**config.mk**
```make
export PLATFORM = asap7
export DESIGN_NAME = serial_frame_rx
export DESIGN_NICKNAME = d
export VERILOG_FILES = /design/src/rtl/serial_rx_pkg.sv /design/src/rtl/serial_shift_reg.sv /design/src/rtl/serial_frame_rx.sv
export SDC_FILE = /design/constraint.sdc
export NUM_CORES = 1
export LEC_CHECK = 0
export BUFFER_PORTS_ARGS = -buffer_cell BUFx2_ASAP7_75t_R
export CAP_MARGIN = 20
export CORE_MARGIN = 3
export CORE_UTILIZATION = 60
export CORNER = TC
export CTS_CLUSTER_DIAMETER = 30
export CTS_CLUSTER_SIZE = 10
export DETAILED_ROUTE_END_ITERATION = 8
export GPL_TIMING_DRIVEN = 0
export PLACE_DENSITY = 0.82
export SYNTH_ARGS = -nofsm -noshare
export SYNTH_HDL_FRONTEND = slang
export SYNTH_SLANG_ARGS = --single-unit
```
**constraint.sdc**
```tcl
# times in ps, capacitances in fF
create_clock -name clk -period 360 [get_ports clk]
set_clock_uncertainty 10 [all_clocks]
set_input_delay 72 -clock clk [delete_from_list [all_inputs] [get_ports clk]]
set_output_delay 72 -clock clk [all_outputs]
set_load 0.5 [all_outputs]
```
**src/rtl/serial_rx_pkg.sv**
```systemverilog
// serial_rx_pkg: shared types and default constants for the serial frame receiver.
//   rx_state_t          : receiver state (HUNT while searching for sync, LOCKED while deserialising)
//   RX_WIDTH_DEF        : default word / sync pattern width
//   RX_SYNC_DEF         : default sync pattern
//   RX_FRAME_WORDS_DEF  : default payload words per frame
package serial_rx_pkg;

    typedef enum logic {
        HUNT   = 1'b0,
        LOCKED = 1'b1
    } rx_state_t;

    localparam int unsigned RX_WIDTH_DEF       = 8;
    localparam logic [7:0]  RX_SYNC_DEF        = 8'hA5;
    localparam int unsigned RX_FRAME_WORDS_DEF = 4;

endpackage

```
**src/rtl/serial_shift_reg.sv**
```systemverilog
// serial_shift_reg: WIDTH-bit left-shift register, new bit enters at the LSB.
//   clk    in   clock
//   rst_n  in   asynchronous active-low reset (clears the register)
//   en     in   shift enable
//   clr    in   synchronous clear, wins over en
//   din    in   serial bit inserted at the LSB
//   q      out  parallel register contents
module serial_shift_reg
    import serial_rx_pkg::*;
#(
    parameter int unsigned WIDTH = RX_WIDTH_DEF
) (
    input  logic             clk,
    input  logic             rst_n,
    input  logic             en,
    input  logic             clr,
    input  logic             din,
    output logic [WIDTH-1:0] q
);

    logic [WIDTH-1:0] sr_q;
    logic [WIDTH-1:0] sr_d;

    // Next register value: clear, shift or hold
    always_comb begin
        sr_d = sr_q;
        if (clr) begin
            sr_d = '0;
        end else if (en) begin
            sr_d = (sr_q << 1) | WIDTH'(din);
        end
    end

    always_ff @(posedge clk or negedge rst_n) begin
        if (!rst_n) begin
            sr_q <= '0;
        end else begin
            sr_q <= sr_d;
        end
    end

    assign q = sr_q;

endmodule

```
**src/rtl/serial_frame_rx.sv**
```systemverilog
// serial_frame_rx: hunts for SYNC_PATTERN in a qualified serial stream, then
// deserialises FRAME_WORDS MSB-first words and returns to hunting.
//   clk         in   rising-edge clock
//   reset       in   asynchronous active-low reset
//   din         in   serial bit
//   din_en      in   bit qualifier; din sampled only when 1
//   data_out    out  last completed word (registered, held)
//   data_valid  out  one-cycle strobe, data_out is new
//   sync_found  out  one-cycle strobe on sync match while hunting
//   locked      out  high while a frame is being received
//   parity_err  out  even-parity error, valid with data_valid
//                    (port exists only when SERIAL_RX_PARITY_EN is defined)
// Build option: SERIAL_RX_PARITY_EN adds a trailing even-parity bit per word.
module serial_frame_rx
    import serial_rx_pkg::*;
#(
    parameter int unsigned      WIDTH        = RX_WIDTH_DEF,
    parameter logic [WIDTH-1:0] SYNC_PATTERN = WIDTH'(RX_SYNC_DEF),
    parameter int unsigned      FRAME_WORDS  = RX_FRAME_WORDS_DEF
) (
    input  logic             clk,
    input  logic             reset,
    input  logic             din,
    input  logic             din_en,
    output logic [WIDTH-1:0] data_out,
    output logic             data_valid,
    output logic             sync_found,
    output logic             locked
`ifdef SERIAL_RX_PARITY_EN
    ,
    output logic             parity_err
`endif
);

    localparam int unsigned BCW = $clog2(WIDTH + 1);
    localparam int unsigned WCW = $clog2(FRAME_WORDS + 1);
`ifdef SERIAL_RX_PARITY_EN
    // Bit index WIDTH is the parity bit that closes the word
    localparam int unsigned LAST_BIT = WIDTH;
`else
    localparam int unsigned LAST_BIT = WIDTH - 1;
`endif

    rx_state_t        state_q, state_d;
    logic [WIDTH-1:0] sr_q;
    logic [WIDTH-1:0] shifted_c;
    logic             sr_en;
    logic             sr_clr;
    logic             sync_hit_c;
    logic             word_done_c;
    logic             frame_done_c;

    logic [BCW-1:0]   bit_cnt_q, bit_cnt_d;
    logic [WCW-1:0]   word_cnt_q, word_cnt_d;
    logic [WIDTH-1:0] data_out_q, data_out_d;
    logic             data_valid_q, data_valid_d;
    logic             sync_found_q, sync_found_d;
    logic             locked_q, locked_d;
`ifdef SERIAL_RX_PARITY_EN
    logic             parity_err_q, parity_err_d;
`endif

    // Shift register value including the bit sampled on this edge
    assign shifted_c    = (sr_q << 1) | WIDTH'(din);
    assign sync_hit_c   = din_en && (state_q == HUNT) && (shifted_c == SYNC_PATTERN);
    assign word_done_c  = din_en && (state_q == LOCKED) && (bit_cnt_q == BCW'(LAST_BIT));
    assign frame_done_c = word_done_c && (word_cnt_q == WCW'(FRAME_WORDS - 1));

`ifdef SERIAL_RX_PARITY_EN
    // The parity bit is consumed by the counter but kept out of the word
    assign sr_en = din_en && !word_done_c;
`else
    assign sr_en = din_en;
`endif
    // Clearing at frame end forces a full fresh sync window
    assign sr_clr = frame_done_c;

    serial_shift_reg #(
        .WIDTH (WIDTH)
    ) u_shift (
        .clk   (clk),
        .rst_n (reset),
        .en    (sr_en),
        .clr   (sr_clr),
        .din   (din),
        .q     (sr_q)
    );

    // State register
    always_ff @(posedge clk or negedge reset) begin
        if (!reset) begin
            state_q <= HUNT;
        end else begin
            state_q <= state_d;
        end
    end

    // Next-state logic
    always_comb begin
        state_d = state_q;
        case (state_q)
            HUNT:    if (sync_hit_c)   state_d = LOCKED;
            LOCKED:  if (frame_done_c) state_d = HUNT;
            default: state_d = HUNT;
        endcase
    end

    // Counter and output next values
    always_comb begin
        bit_cnt_d    = bit_cnt_q;
        word_cnt_d   = word_cnt_q;
        data_out_d   = data_out_q;
        data_valid_d = 1'b0;
        sync_found_d = 1'b0;
`ifdef SERIAL_RX_PARITY_EN
        parity_err_d = 1'b0;
`endif
        if (sync_hit_c) begin
            sync_found_d = 1'b1;
            bit_cnt_d    = '0;
            word_cnt_d   = '0;
        end else if (din_en && (state_q == LOCKED)) begin
            if (word_done_c) begin
                data_valid_d = 1'b1;
                bit_cnt_d    = '0;
                word_cnt_d   = word_cnt_q + WCW'(1);
`ifdef SERIAL_RX_PARITY_EN
                data_out_d   = sr_q;
                parity_err_d = ^{sr_q, din};
`else
                data_out_d   = shifted_c;
`endif
            end else begin
                bit_cnt_d = bit_cnt_q + BCW'(1);
            end
        end
        locked_d = (state_d == LOCKED);
    end

    // Counter and output registers
    always_ff @(posedge clk or negedge reset) begin
        if (!reset) begin
            bit_cnt_q    <= '0;
            word_cnt_q   <= '0;
            data_out_q   <= '0;
            data_valid_q <= 1'b0;
            sync_found_q <= 1'b0;
            locked_q     <= 1'b0;
`ifdef SERIAL_RX_PARITY_EN
            parity_err_q <= 1'b0;
`endif
        end else begin
            bit_cnt_q    <= bit_cnt_d;
            word_cnt_q   <= word_cnt_d;
            data_out_q   <= data_out_d;
            data_valid_q <= data_valid_d;
            sync_found_q <= sync_found_d;
            locked_q     <= locked_d;
`ifdef SERIAL_RX_PARITY_EN
            parity_err_q <= parity_err_d;
`endif
        end
    end

    assign data_out   = data_out_q;
    assign data_valid = data_valid_q;
    assign sync_found = sync_found_q;
    assign locked     = locked_q;
`ifdef SERIAL_RX_PARITY_EN
    assign parity_err = parity_err_q;
`endif

endmodule

```
Yosys cells after proc, flatten, opt, wreduce, memory -nomap -nowiden

Index checks and enable logic that the tools add are counted.

Flip-flop bits (word level): 25
Input port bits: 4
Output and inout port bits: 11
Logic and storage cells: 39

Add/sub/neg operators: 2
Eq/ne operators: 3
Muxes and demuxes: 14
Bitwise logic cells: 3
Reductions and logical operators: 10

Operators with widths:

| kind                  | number |
|---|---|
| $mux W7               | 2 |
| $mux W4               | 3 |
| $mux W3               | 3 |
| $eq A8 B8 Y1 const B  | 1 |
| $or A8 B1 Y8          | 1 |
| $reduce_bool A2 Y1    | 3 |
| $logic_and A1 B1 Y1   | 5 |
| $mux W1               | 5 |
| $add A4 B1 Y4 const B | 1 |
| $eq A4 B3 Y1 const B  | 1 |
| $add A3 B1 Y3 const B | 1 |
| $eq A3 B2 Y1 const B  | 1 |
| $reduce_and A3 Y1     | 1 |
| $not A1 Y1            | 2 |
| $pmux W1 S2           | 1 |
| $reduce_and A2 Y1     | 1 |

Logic depth before layout (Yosys ltp)

Gate-level depths: netlist of the first run.

Depth in word-level cells: 5
Mapped depth: 6
Gate-level depth less buffers: 5

Cells and area by module

Synthesis of the first run repeated with hierarchy kept, for this count alone.

Cell total of the unflattened synthesis: 115
Area, all modules: 17.540 µm²

Modules (own cells, without submodules):

| module           | instances | cells an instance | area each (µm²) | seq. area each (µm²) |
|---|---|---|---|---|
| serial_frame_rx  | 1         | 78                | 12.072          | 6.823 |
| serial_shift_reg | 1         | 37                | 5.468           | 3.033 |

Worst setup path after synthesis of the first run

Ideal clock, no wire load.

Path type: input to register
From: input port din_en
To: register word_cnt_q[0]
Setup time: 18.9 ps
Arrival time: 224.4 ps
Data required time: 331.1 ps
Setup slack: 106.7 ps
Stages on the path: 5
Path buffers: 0
Cell sequence: INVx1 OR5x2 INVx5 XNOR2x1 AND2x2

Longest elaborated chain between the ends: 4
Elaborated cells on any way between the ends: 8
Classes of those cells: 1 x mux; 7 x reduce/logical

Ends and longest elaborated chain:

| what                                          | line                                                                 | RTL |
|---|---|---|
| start: declaration                            | serial_frame_rx.sv:24                                                | `input logic din_en,` |
| $logic_and A1 B1 Y1, on equally long branches | serial_frame_rx.sv:65, serial_frame_rx.sv:66, serial_frame_rx.sv:122 |  |
| $logic_and A1 B1 Y1, on equally long branches | serial_frame_rx.sv:65, serial_frame_rx.sv:66                         |  |
| $reduce_bool A2 Y1 (no line)                  | --                                                                   |  |
| $reduce_and A2 Y1 (no line)                   | --                                                                   |  |
| end signal: assignment                        | serial_frame_rx.sv:154                                               | `word_cnt_q <= word_cnt_d;` |
| end: declaration                              | serial_frame_rx.sv:54                                                | `logic [WCW-1:0] word_cnt_q, word_cnt_d;` |

Parallel ways exist; a longest one is shown, timed or not.
A chain may end at the register's enable or synchronous reset.

Worst setup path in the final report of the first run

From: register bit_cnt_q[0]
To: register word_cnt_q[0]

Longest elaborated chain between the ends: 4

Ends and longest elaborated chain:

| what                         | line                   | RTL |
|---|---|---|
| start: declaration           | serial_frame_rx.sv:53  | `logic [BCW-1:0] bit_cnt_q, bit_cnt_d;` |
| start signal: assignment     | serial_frame_rx.sv:153 | `bit_cnt_q <= bit_cnt_d;` |
| $eq A4 B3 Y1                 | serial_frame_rx.sv:66  | `assign word_done_c = din_en && (state_q == LOCKED) && (bit_cnt_q == BCW'(LAST_BIT));` |
| $logic_and A1 B1 Y1          | serial_frame_rx.sv:66  |  |
| $reduce_bool A2 Y1 (no line) | --                     |  |
| $reduce_and A2 Y1 (no line)  | --                     |  |

No other way between the ends.

==> results of run 1 <==
==> worst max-delay path, stage by stage (launching register included) <==
cell	delay [ps]
DFFASRHQNx1	76
OR2x2	31
OR5x2	67
INVx5	21
XNOR2x1	24
AND2x2	23
==> power groups by stage <==
stage          registers [mW]  clock network (mW)  logic (mW)
2_1_floorplan           0.134                   0      0.0852
3_3_place_gp            0.136                   0       0.111
3_5_place_dp            0.137                   0       0.113
4_1_cts                 0.134              0.0346       0.114
5_1_grt                 0.136              0.0365       0.119
6_report                0.134              0.0343       0.111
==> cells by family (layout without fill, tap and decap cells) <==
| group | count (synthesis) | count (layout) | share of synthesized area (%) |
|---|---|---|---|
| other cells | 1 | 25 | 0.261 |
| compound gates | 22 | 22 | 15.7 |
| buf+inv | 23 | 41 | 8.01 |
| flops | 25 | 25 | 56.6 |
| simple gates | 30 | 30 | 17.5 |
| xor+xnor | 2 | 2 | 2.00 |
==> Yosys cell counts <==
cell type / number / area (um2)
AND2x2: 3 / 0.262
AND3x1: 2 / 0.175
AND4x1: 1 / 0.102
AND5x1: 1 / 0.117
BUFx12f: 1 / 0.262
BUFx2: 2 / 0.146
DFFASRHQNx1: 25 / 9.48
INVx1: 19 / 0.831
INVx5: 1 / 0.102
NAND2x1: 12 / 1.05
NOR3x2: 1 / 0.292
OA211x2: 2 / 0.233
OA21x2: 10 / 1.02
OAI21x1: 3 / 0.350
OAI22x1: 7 / 1.02
OR2x2: 6 / 0.525
OR3x1: 2 / 0.175
OR4x1: 1 / 0.102
OR5x2: 1 / 0.131
TIEHIx1: 1 / 0.0437
XNOR2x1: 1 / 0.175
XNOR2x2: 1 / 0.160
==> through the flow <==
step | cell area, um2 | utilization [%] | total power, mW
floorplan | 17.8 | - | 0.220
global placement | 19.9 | 78.1 | 0.247
detailed placement | 19.9 | 78.1 | 0.250
CTS | 20.2 | 79.2 | 0.282
global route | 20.2 | 79.2 | 0.291
finish | 20.2 | 79.2 | 0.279
==> area by class of cell <==
class	count	area, um2
inverter	20	0.933
timing repair buffer	14	1.02
tap	36	1.05
sequential	25	9.48
clock buffer	4	0.292
tie	25	1.09
fill	129	5.29
buffer	3	0.408
multi-input combinational	54	5.89
==> metal layers <==
metal	vias to the layer above	global-route usage, %	part of all wire (%)
M4	9	1.05	8.7
M7	-	0	0
M5	0	1.03	4.0
M1	387	-	-
M2	527	5.58	36
M3	46	5.32	51
M6	0	0	0
==> sequential cells by signal, summed over array words and instances (netlist names) <==
signal,cells
word_cnt_q,3
data_valid,1
data_out,8
sync_found,1
u_shift.q,7
locked,1
bit_cnt_q,4
==> final timing paths <==
kind                                 endpoint          from  depth (start not counted)
worst max-delay path            word_cnt_q[0]  bit_cnt_q[0]                          5
worst min-delay path              data_out[0]         reset                          1
worst max register to register  word_cnt_q[0]  bit_cnt_q[0]                          5
worst min register to register   u_shift.q[1]  u_shift.q[1]                          1
max in group asynchronous         data_out[7]         reset                          1
min in group clk                 u_shift.q[0]           din                          3
==> results.toml, run 1 <==
[floorplanning]
die_x_um = 11.3
core-area_um2 = 25.5
initial_core_util_pct = 65.8
die_y_um = 11.3
dieArea_um2 = 127
ioPinCount = 15
num_rows = 18

[critical_path]
worst_ep_required_time_ps = 384
crit_path_start_kind = "flip-flop"
reg2reg_slack_ps = 93
critPathKind = "reg -> reg"
end_kind = "flip-flop"
path_max_fanout = 8
worstPathArrival_ps = 291

[clock_network]
clkLatencyLatePin_ps = 49
cts_resized = 0
numCtsBuffers = 3
clk_pin_slew_ps = 39
cts-root-buf = "BUFx2"
cts_max_path_buffers = 2
cts_hold_buf = 0
postCtsSetupBuffers = 0
h-tree-depth = 1
cts_tree = "done"
cts.sinks = 25

[job]
max_cap_viol_count = 0

[drt]
routed_via_density = 5.35
ant_nets = 0
vias = 969
wl_m4_um = 24
wl_per_cell_um = 1.53
wl_m2_um = 100
drtIter0Drc = 20
drt_wl_total_um = 277
drc = 0
drt_first_pass_iters = 3
wl_m3_um = 140

[final_layout]
syn2layout_area_growth_pct = 20.4
insertedDiodeCount = 0
drive_above_1_share_pct = 31.7
final-instance-count-excl-fill = 181
nets = 150
final_cell_mix = "25 x DFFASRHQNx1, 25 x TIEHIx1, 20 x BUFx2"

[synth]
synth_seq_area_share_pct = 56.6
ys.warnings.count = 1
syn_avg_cell_area_um2 = 0.163
syn_inst = 103
synth.ff_latch_count = 25
synthesis.area_um2 = 16.8
synth_cell_types = 22

[sta]
fin_setup_tns_ps = 0
fmaxAchievable_mhz = 3750
hold_viol_final = 0
slew_violations = 0
setup_viol = 0
rsz0062_at_grt = "false"
setup_ws_ps = 93.5
finalHoldWorstSlack_ps = 19.8
min_period_ps = 267
finalCritPeriodShare_pct = 74.0
worst-slew-pin-transition_ps = 106
relSlewSlack_pct = 66.8

[power_and_ir_drop]
p_leak_nw = 12.4
p_int_mw = 0.189
p_comb_share_pct = 39.8
p_clk_share_pct = 12.3
powerDensity_nw_per_um2 = 13800
p_sw_mw = 0.0900
switching_share_pct = 32.3
ir_worst_vdd_mv = 7.75
seqPwrFrac_pct = 47.9

[global_routing]
grt_pass1_wl_um = 440
grt_overflow = 0
grtUsageTotal_pct = 2.67
grt_max_degree = 26
grt_pass1_vias = 979

[placement]
pre_cts_ws_ps = 76.6
portBuffers = 14
hpwl_um = 220
dp.cells = 177
place_congestion = 0.471

[outcome]
outcome = "completed"

[worst_hold_path]
holdCritPathClass = "in -> async"
Note: power is estimated with default switching activity, not from simulation.
==> run 2, diff against run 1 <==
--- a/config.mk
+++ b/config.mk
@@ -5,16 +5,17 @@
 export SDC_FILE = /design/constraint.sdc
 export NUM_CORES = 1
 export LEC_CHECK = 0
+export ABC_AREA = 1
 export BUFFER_PORTS_ARGS = -buffer_cell BUFx2_ASAP7_75t_R
 export CAP_MARGIN = 20
 export CORE_MARGIN = 3
-export CORE_UTILIZATION = 60
+export CORE_UTILIZATION = 52
 export CORNER = TC
 export CTS_CLUSTER_DIAMETER = 30
 export CTS_CLUSTER_SIZE = 10
 export DETAILED_ROUTE_END_ITERATION = 8
 export GPL_TIMING_DRIVEN = 0
-export PLACE_DENSITY = 0.82
+export PLACE_DENSITY = 0.75
 export SYNTH_ARGS = -nofsm -noshare
 export SYNTH_HDL_FRONTEND = slang
 export SYNTH_SLANG_ARGS = --single-unit
==> constraint.sdc (replaced) <==
# times in ps, capacitances in fF
create_clock -name clk -period 240 [get_ports clk]
set_clock_uncertainty 10 [all_clocks]
set_input_delay 48 -clock clk [delete_from_list [all_inputs] [get_ports clk]]
set_output_delay 48 -clock clk [all_outputs]
set_load 0.5 [all_outputs]
==> run 2 against run 1 <==
Non-clock buffer count rose by 7; global-route usage decreased by 0.092 points; die area grew 14%; clock power grew 58%; sequential cell count unchanged; wire length increased by 7.9%; register-to-register slack got worse by 88 ps; largest power group is now combinational logic.
==> results.toml, run 2 <==
[placement]
dpl-instance-area_um2 = 22.2
dp.cells = 211
portBuffers = 14
pre_cts_ws_ps = -5.06
hpwl_um = 236
place_congestion = 0.463

[power_and_ir_drop]
powerDensity_nw_per_um2 = 21200
p_leak_nw = 14.4
ir_worst_vdd_mv = 4.79

[synth]
synth_top_area_cell = "DFFASRHQNx1"
synthesis.area_um2 = 18.9
ys.flop_type = "DFFASRHQNx1"
ys.warnings.count = 1
syn_avg_cell_area_um2 = 0.145
synth_seq_area_share_pct = 50.0
yosys.area.top_type_share_pct = 50.0
syn_inst = 131
synth_cell_types = 20
synth.ff_latch_count = 25
yosysMostFrequentCell = "INVx1"
synth_area_leaders = "DFFASRHQNx1 50%, OAI21x1 9.9%, NAND2x1 9.2%"
async_reset_ff_share_pct = 100
synth_commonest_cells = "27 x INVx1, 25 x DFFASRHQNx1, 20 x NAND2x1"

[critical_path]
crit_path_start_kind = "flip-flop"
rr_startpoint = "locked"
cp_top_family = "flip-flops"
end_kind = "flip-flop"
worst_ep_required_time_ps = 264
slowest_stage = "DFFASRHQNx1"
worstPathArrival_ps = 259
critical_path.cell_chain = "INVx4, NAND2x2, NOR3x1, BUFx6f, NOR2x2, NOR3x2"
critPathMaxStageDelay_ps = 86
cp-startpoint = "locked"
critPathKind = "reg -> reg"
path_max_fanout = 10
crit_buf_inv = 2

[sta]
fin_setup_tns_ps = 0
setup_ws_ps = 5.16
finalHoldWorstSlack_ps = 7.64
rsz0062_at_grt = "true"
fmaxAchievable_mhz = 4260
worst-slew-pin-transition_ps = 104
relSlewSlack_pct = 67.5
min_period_ps = 235
slew_violations = 0
finalCritPeriodShare_pct = 97.9
setup_viol = 0
hold_viol_final = 0

[clock_network]
clk_pin_slew_ps = 46
clkLatencyLatePin_ps = 52
numCtsBuffers = 3
cts_max_path_buffers = 2
cts.sinks = 25
cts_tree = "done"
cts-root-buf = "BUFx2"
h-tree-depth = 1

[global_routing]
grt_max_degree = 26
grt_overflow = 0
grt_pass1_wl_um = 505
grt_pass1_vias = 1109
grtUsageTotal_pct = 2.58

[final_layout]
stdcell_area_um2 = 23.3
insertedDiodeCount = 0
drive_above_1_share_pct = 21.7
final-instance-count-excl-fill = 222
largest_register_ffs = 8
nets = 185
final_cell_mix = "27 x INVx1, 25 x DFFASRHQNx1, 25 x TIEHIx1"
final_common_cell = "INVx1"
syn2layout_area_growth_pct = 23.0

[floorplanning]
num_rows = 21
dieArea_um2 = 145
die_x_um = 12.0
die_y_um = 12.0
ioPinCount = 15
initial_core_util_pct = 55.7
core-area_um2 = 34.0

[drt]
wl_per_cell_um = 1.35
ant_nets = 0
drt_first_pass_iters = 2
drtIter0Drc = 11
vias = 1150
drc = 0
drt_wl_total_um = 299
routed_via_density = 5.18

[job]
max_cap_viol_count = 0

[worst_hold_path]
holdCritPathClass = "in -> async"

[outcome]
outcome = "completed"
[run 2: cell count changes after synthesis, moves of 4 or more]
cell,delta
OAI21x1,+13
NOR2x2,+4
INVx1,+8
AO21x1,+8
OR2x2,-6
NAND2x1,+8
NOR2x1,+13
OAI22x1,-7
OA21x2,-10
[run 2: layout make-up]
cell class | instances | area (um2)
clock buffer | 3 | 0.219
buffer | 3 | 0.365
fill | 195 | 10.7
tap | 42 | 1.22
tie | 25 | 1.09
sequential | 25 | 9.48
inverter | 28 | 1.27
timing repair buffer | 21 | 1.66
clock inverter | 1 | 0.0875
multi-input combinational | 74 | 7.90
[run 2: cell families (layout without fill, tap and decap cells)]
logic type / after synthesis / after routing / synth area share (%)
other: 1 / 25 / 0.231
buffers and inverters: 31 / 56 / 8.62
DFF: 25 / 25 / 50.0
and+or+nand+nor: 48 / 48 / 26.3
AOI/OAI and AO/OA: 26 / 26 / 14.8
[run 2: path summary, 6_finish.rpt]
check / end / slack (ps) / depth (start not counted)
setup / recovery: word_cnt_q[0] / 5 / 6
hold / removal: data_out[4] / 8 / 2
setup reg to reg: word_cnt_q[0] / 5 / 6
hold reg to reg: bit_cnt_q[3] / 50 / 1
max in group asynchronous: bit_cnt_q[2] / 183 / 2
min in group clk: u_shift.q[0] / 18 / 4
[run 2: power by group]
part	switching [mW]	internal, mW
logic	0.132	0.103
registers	0.0354	0.168
clock network	0.0391	0.0151
[run 2: timing repair]
action / in CTS / in global routing
hold buffers: 2 / 0
hold endpoints to repair: 26 / 0
resized for setup: 1 / 1
setup buffers: 4 / 1
pin swaps: 1 / 0
setup endpoints to repair: 13 / 11
[run 2: per-stage QoR]
step	power, mW	util (%)
floorplan	0.382	-
global placement	0.424	65.4
detailed placement	0.428	65.4
CTS	0.494	68.1
global route	0.515	68.6
finish	0.493	68.6
[run 2: metal layers]
metal  up-vias  global-route usage (%)  wire, um
M6           0                       0         0
M1         467                       -         -
M5           0                   0.741         7
M4           6                   0.944        29
M7           -                       0         0
M2         623                    6.18       123
M3          54                    4.70       140
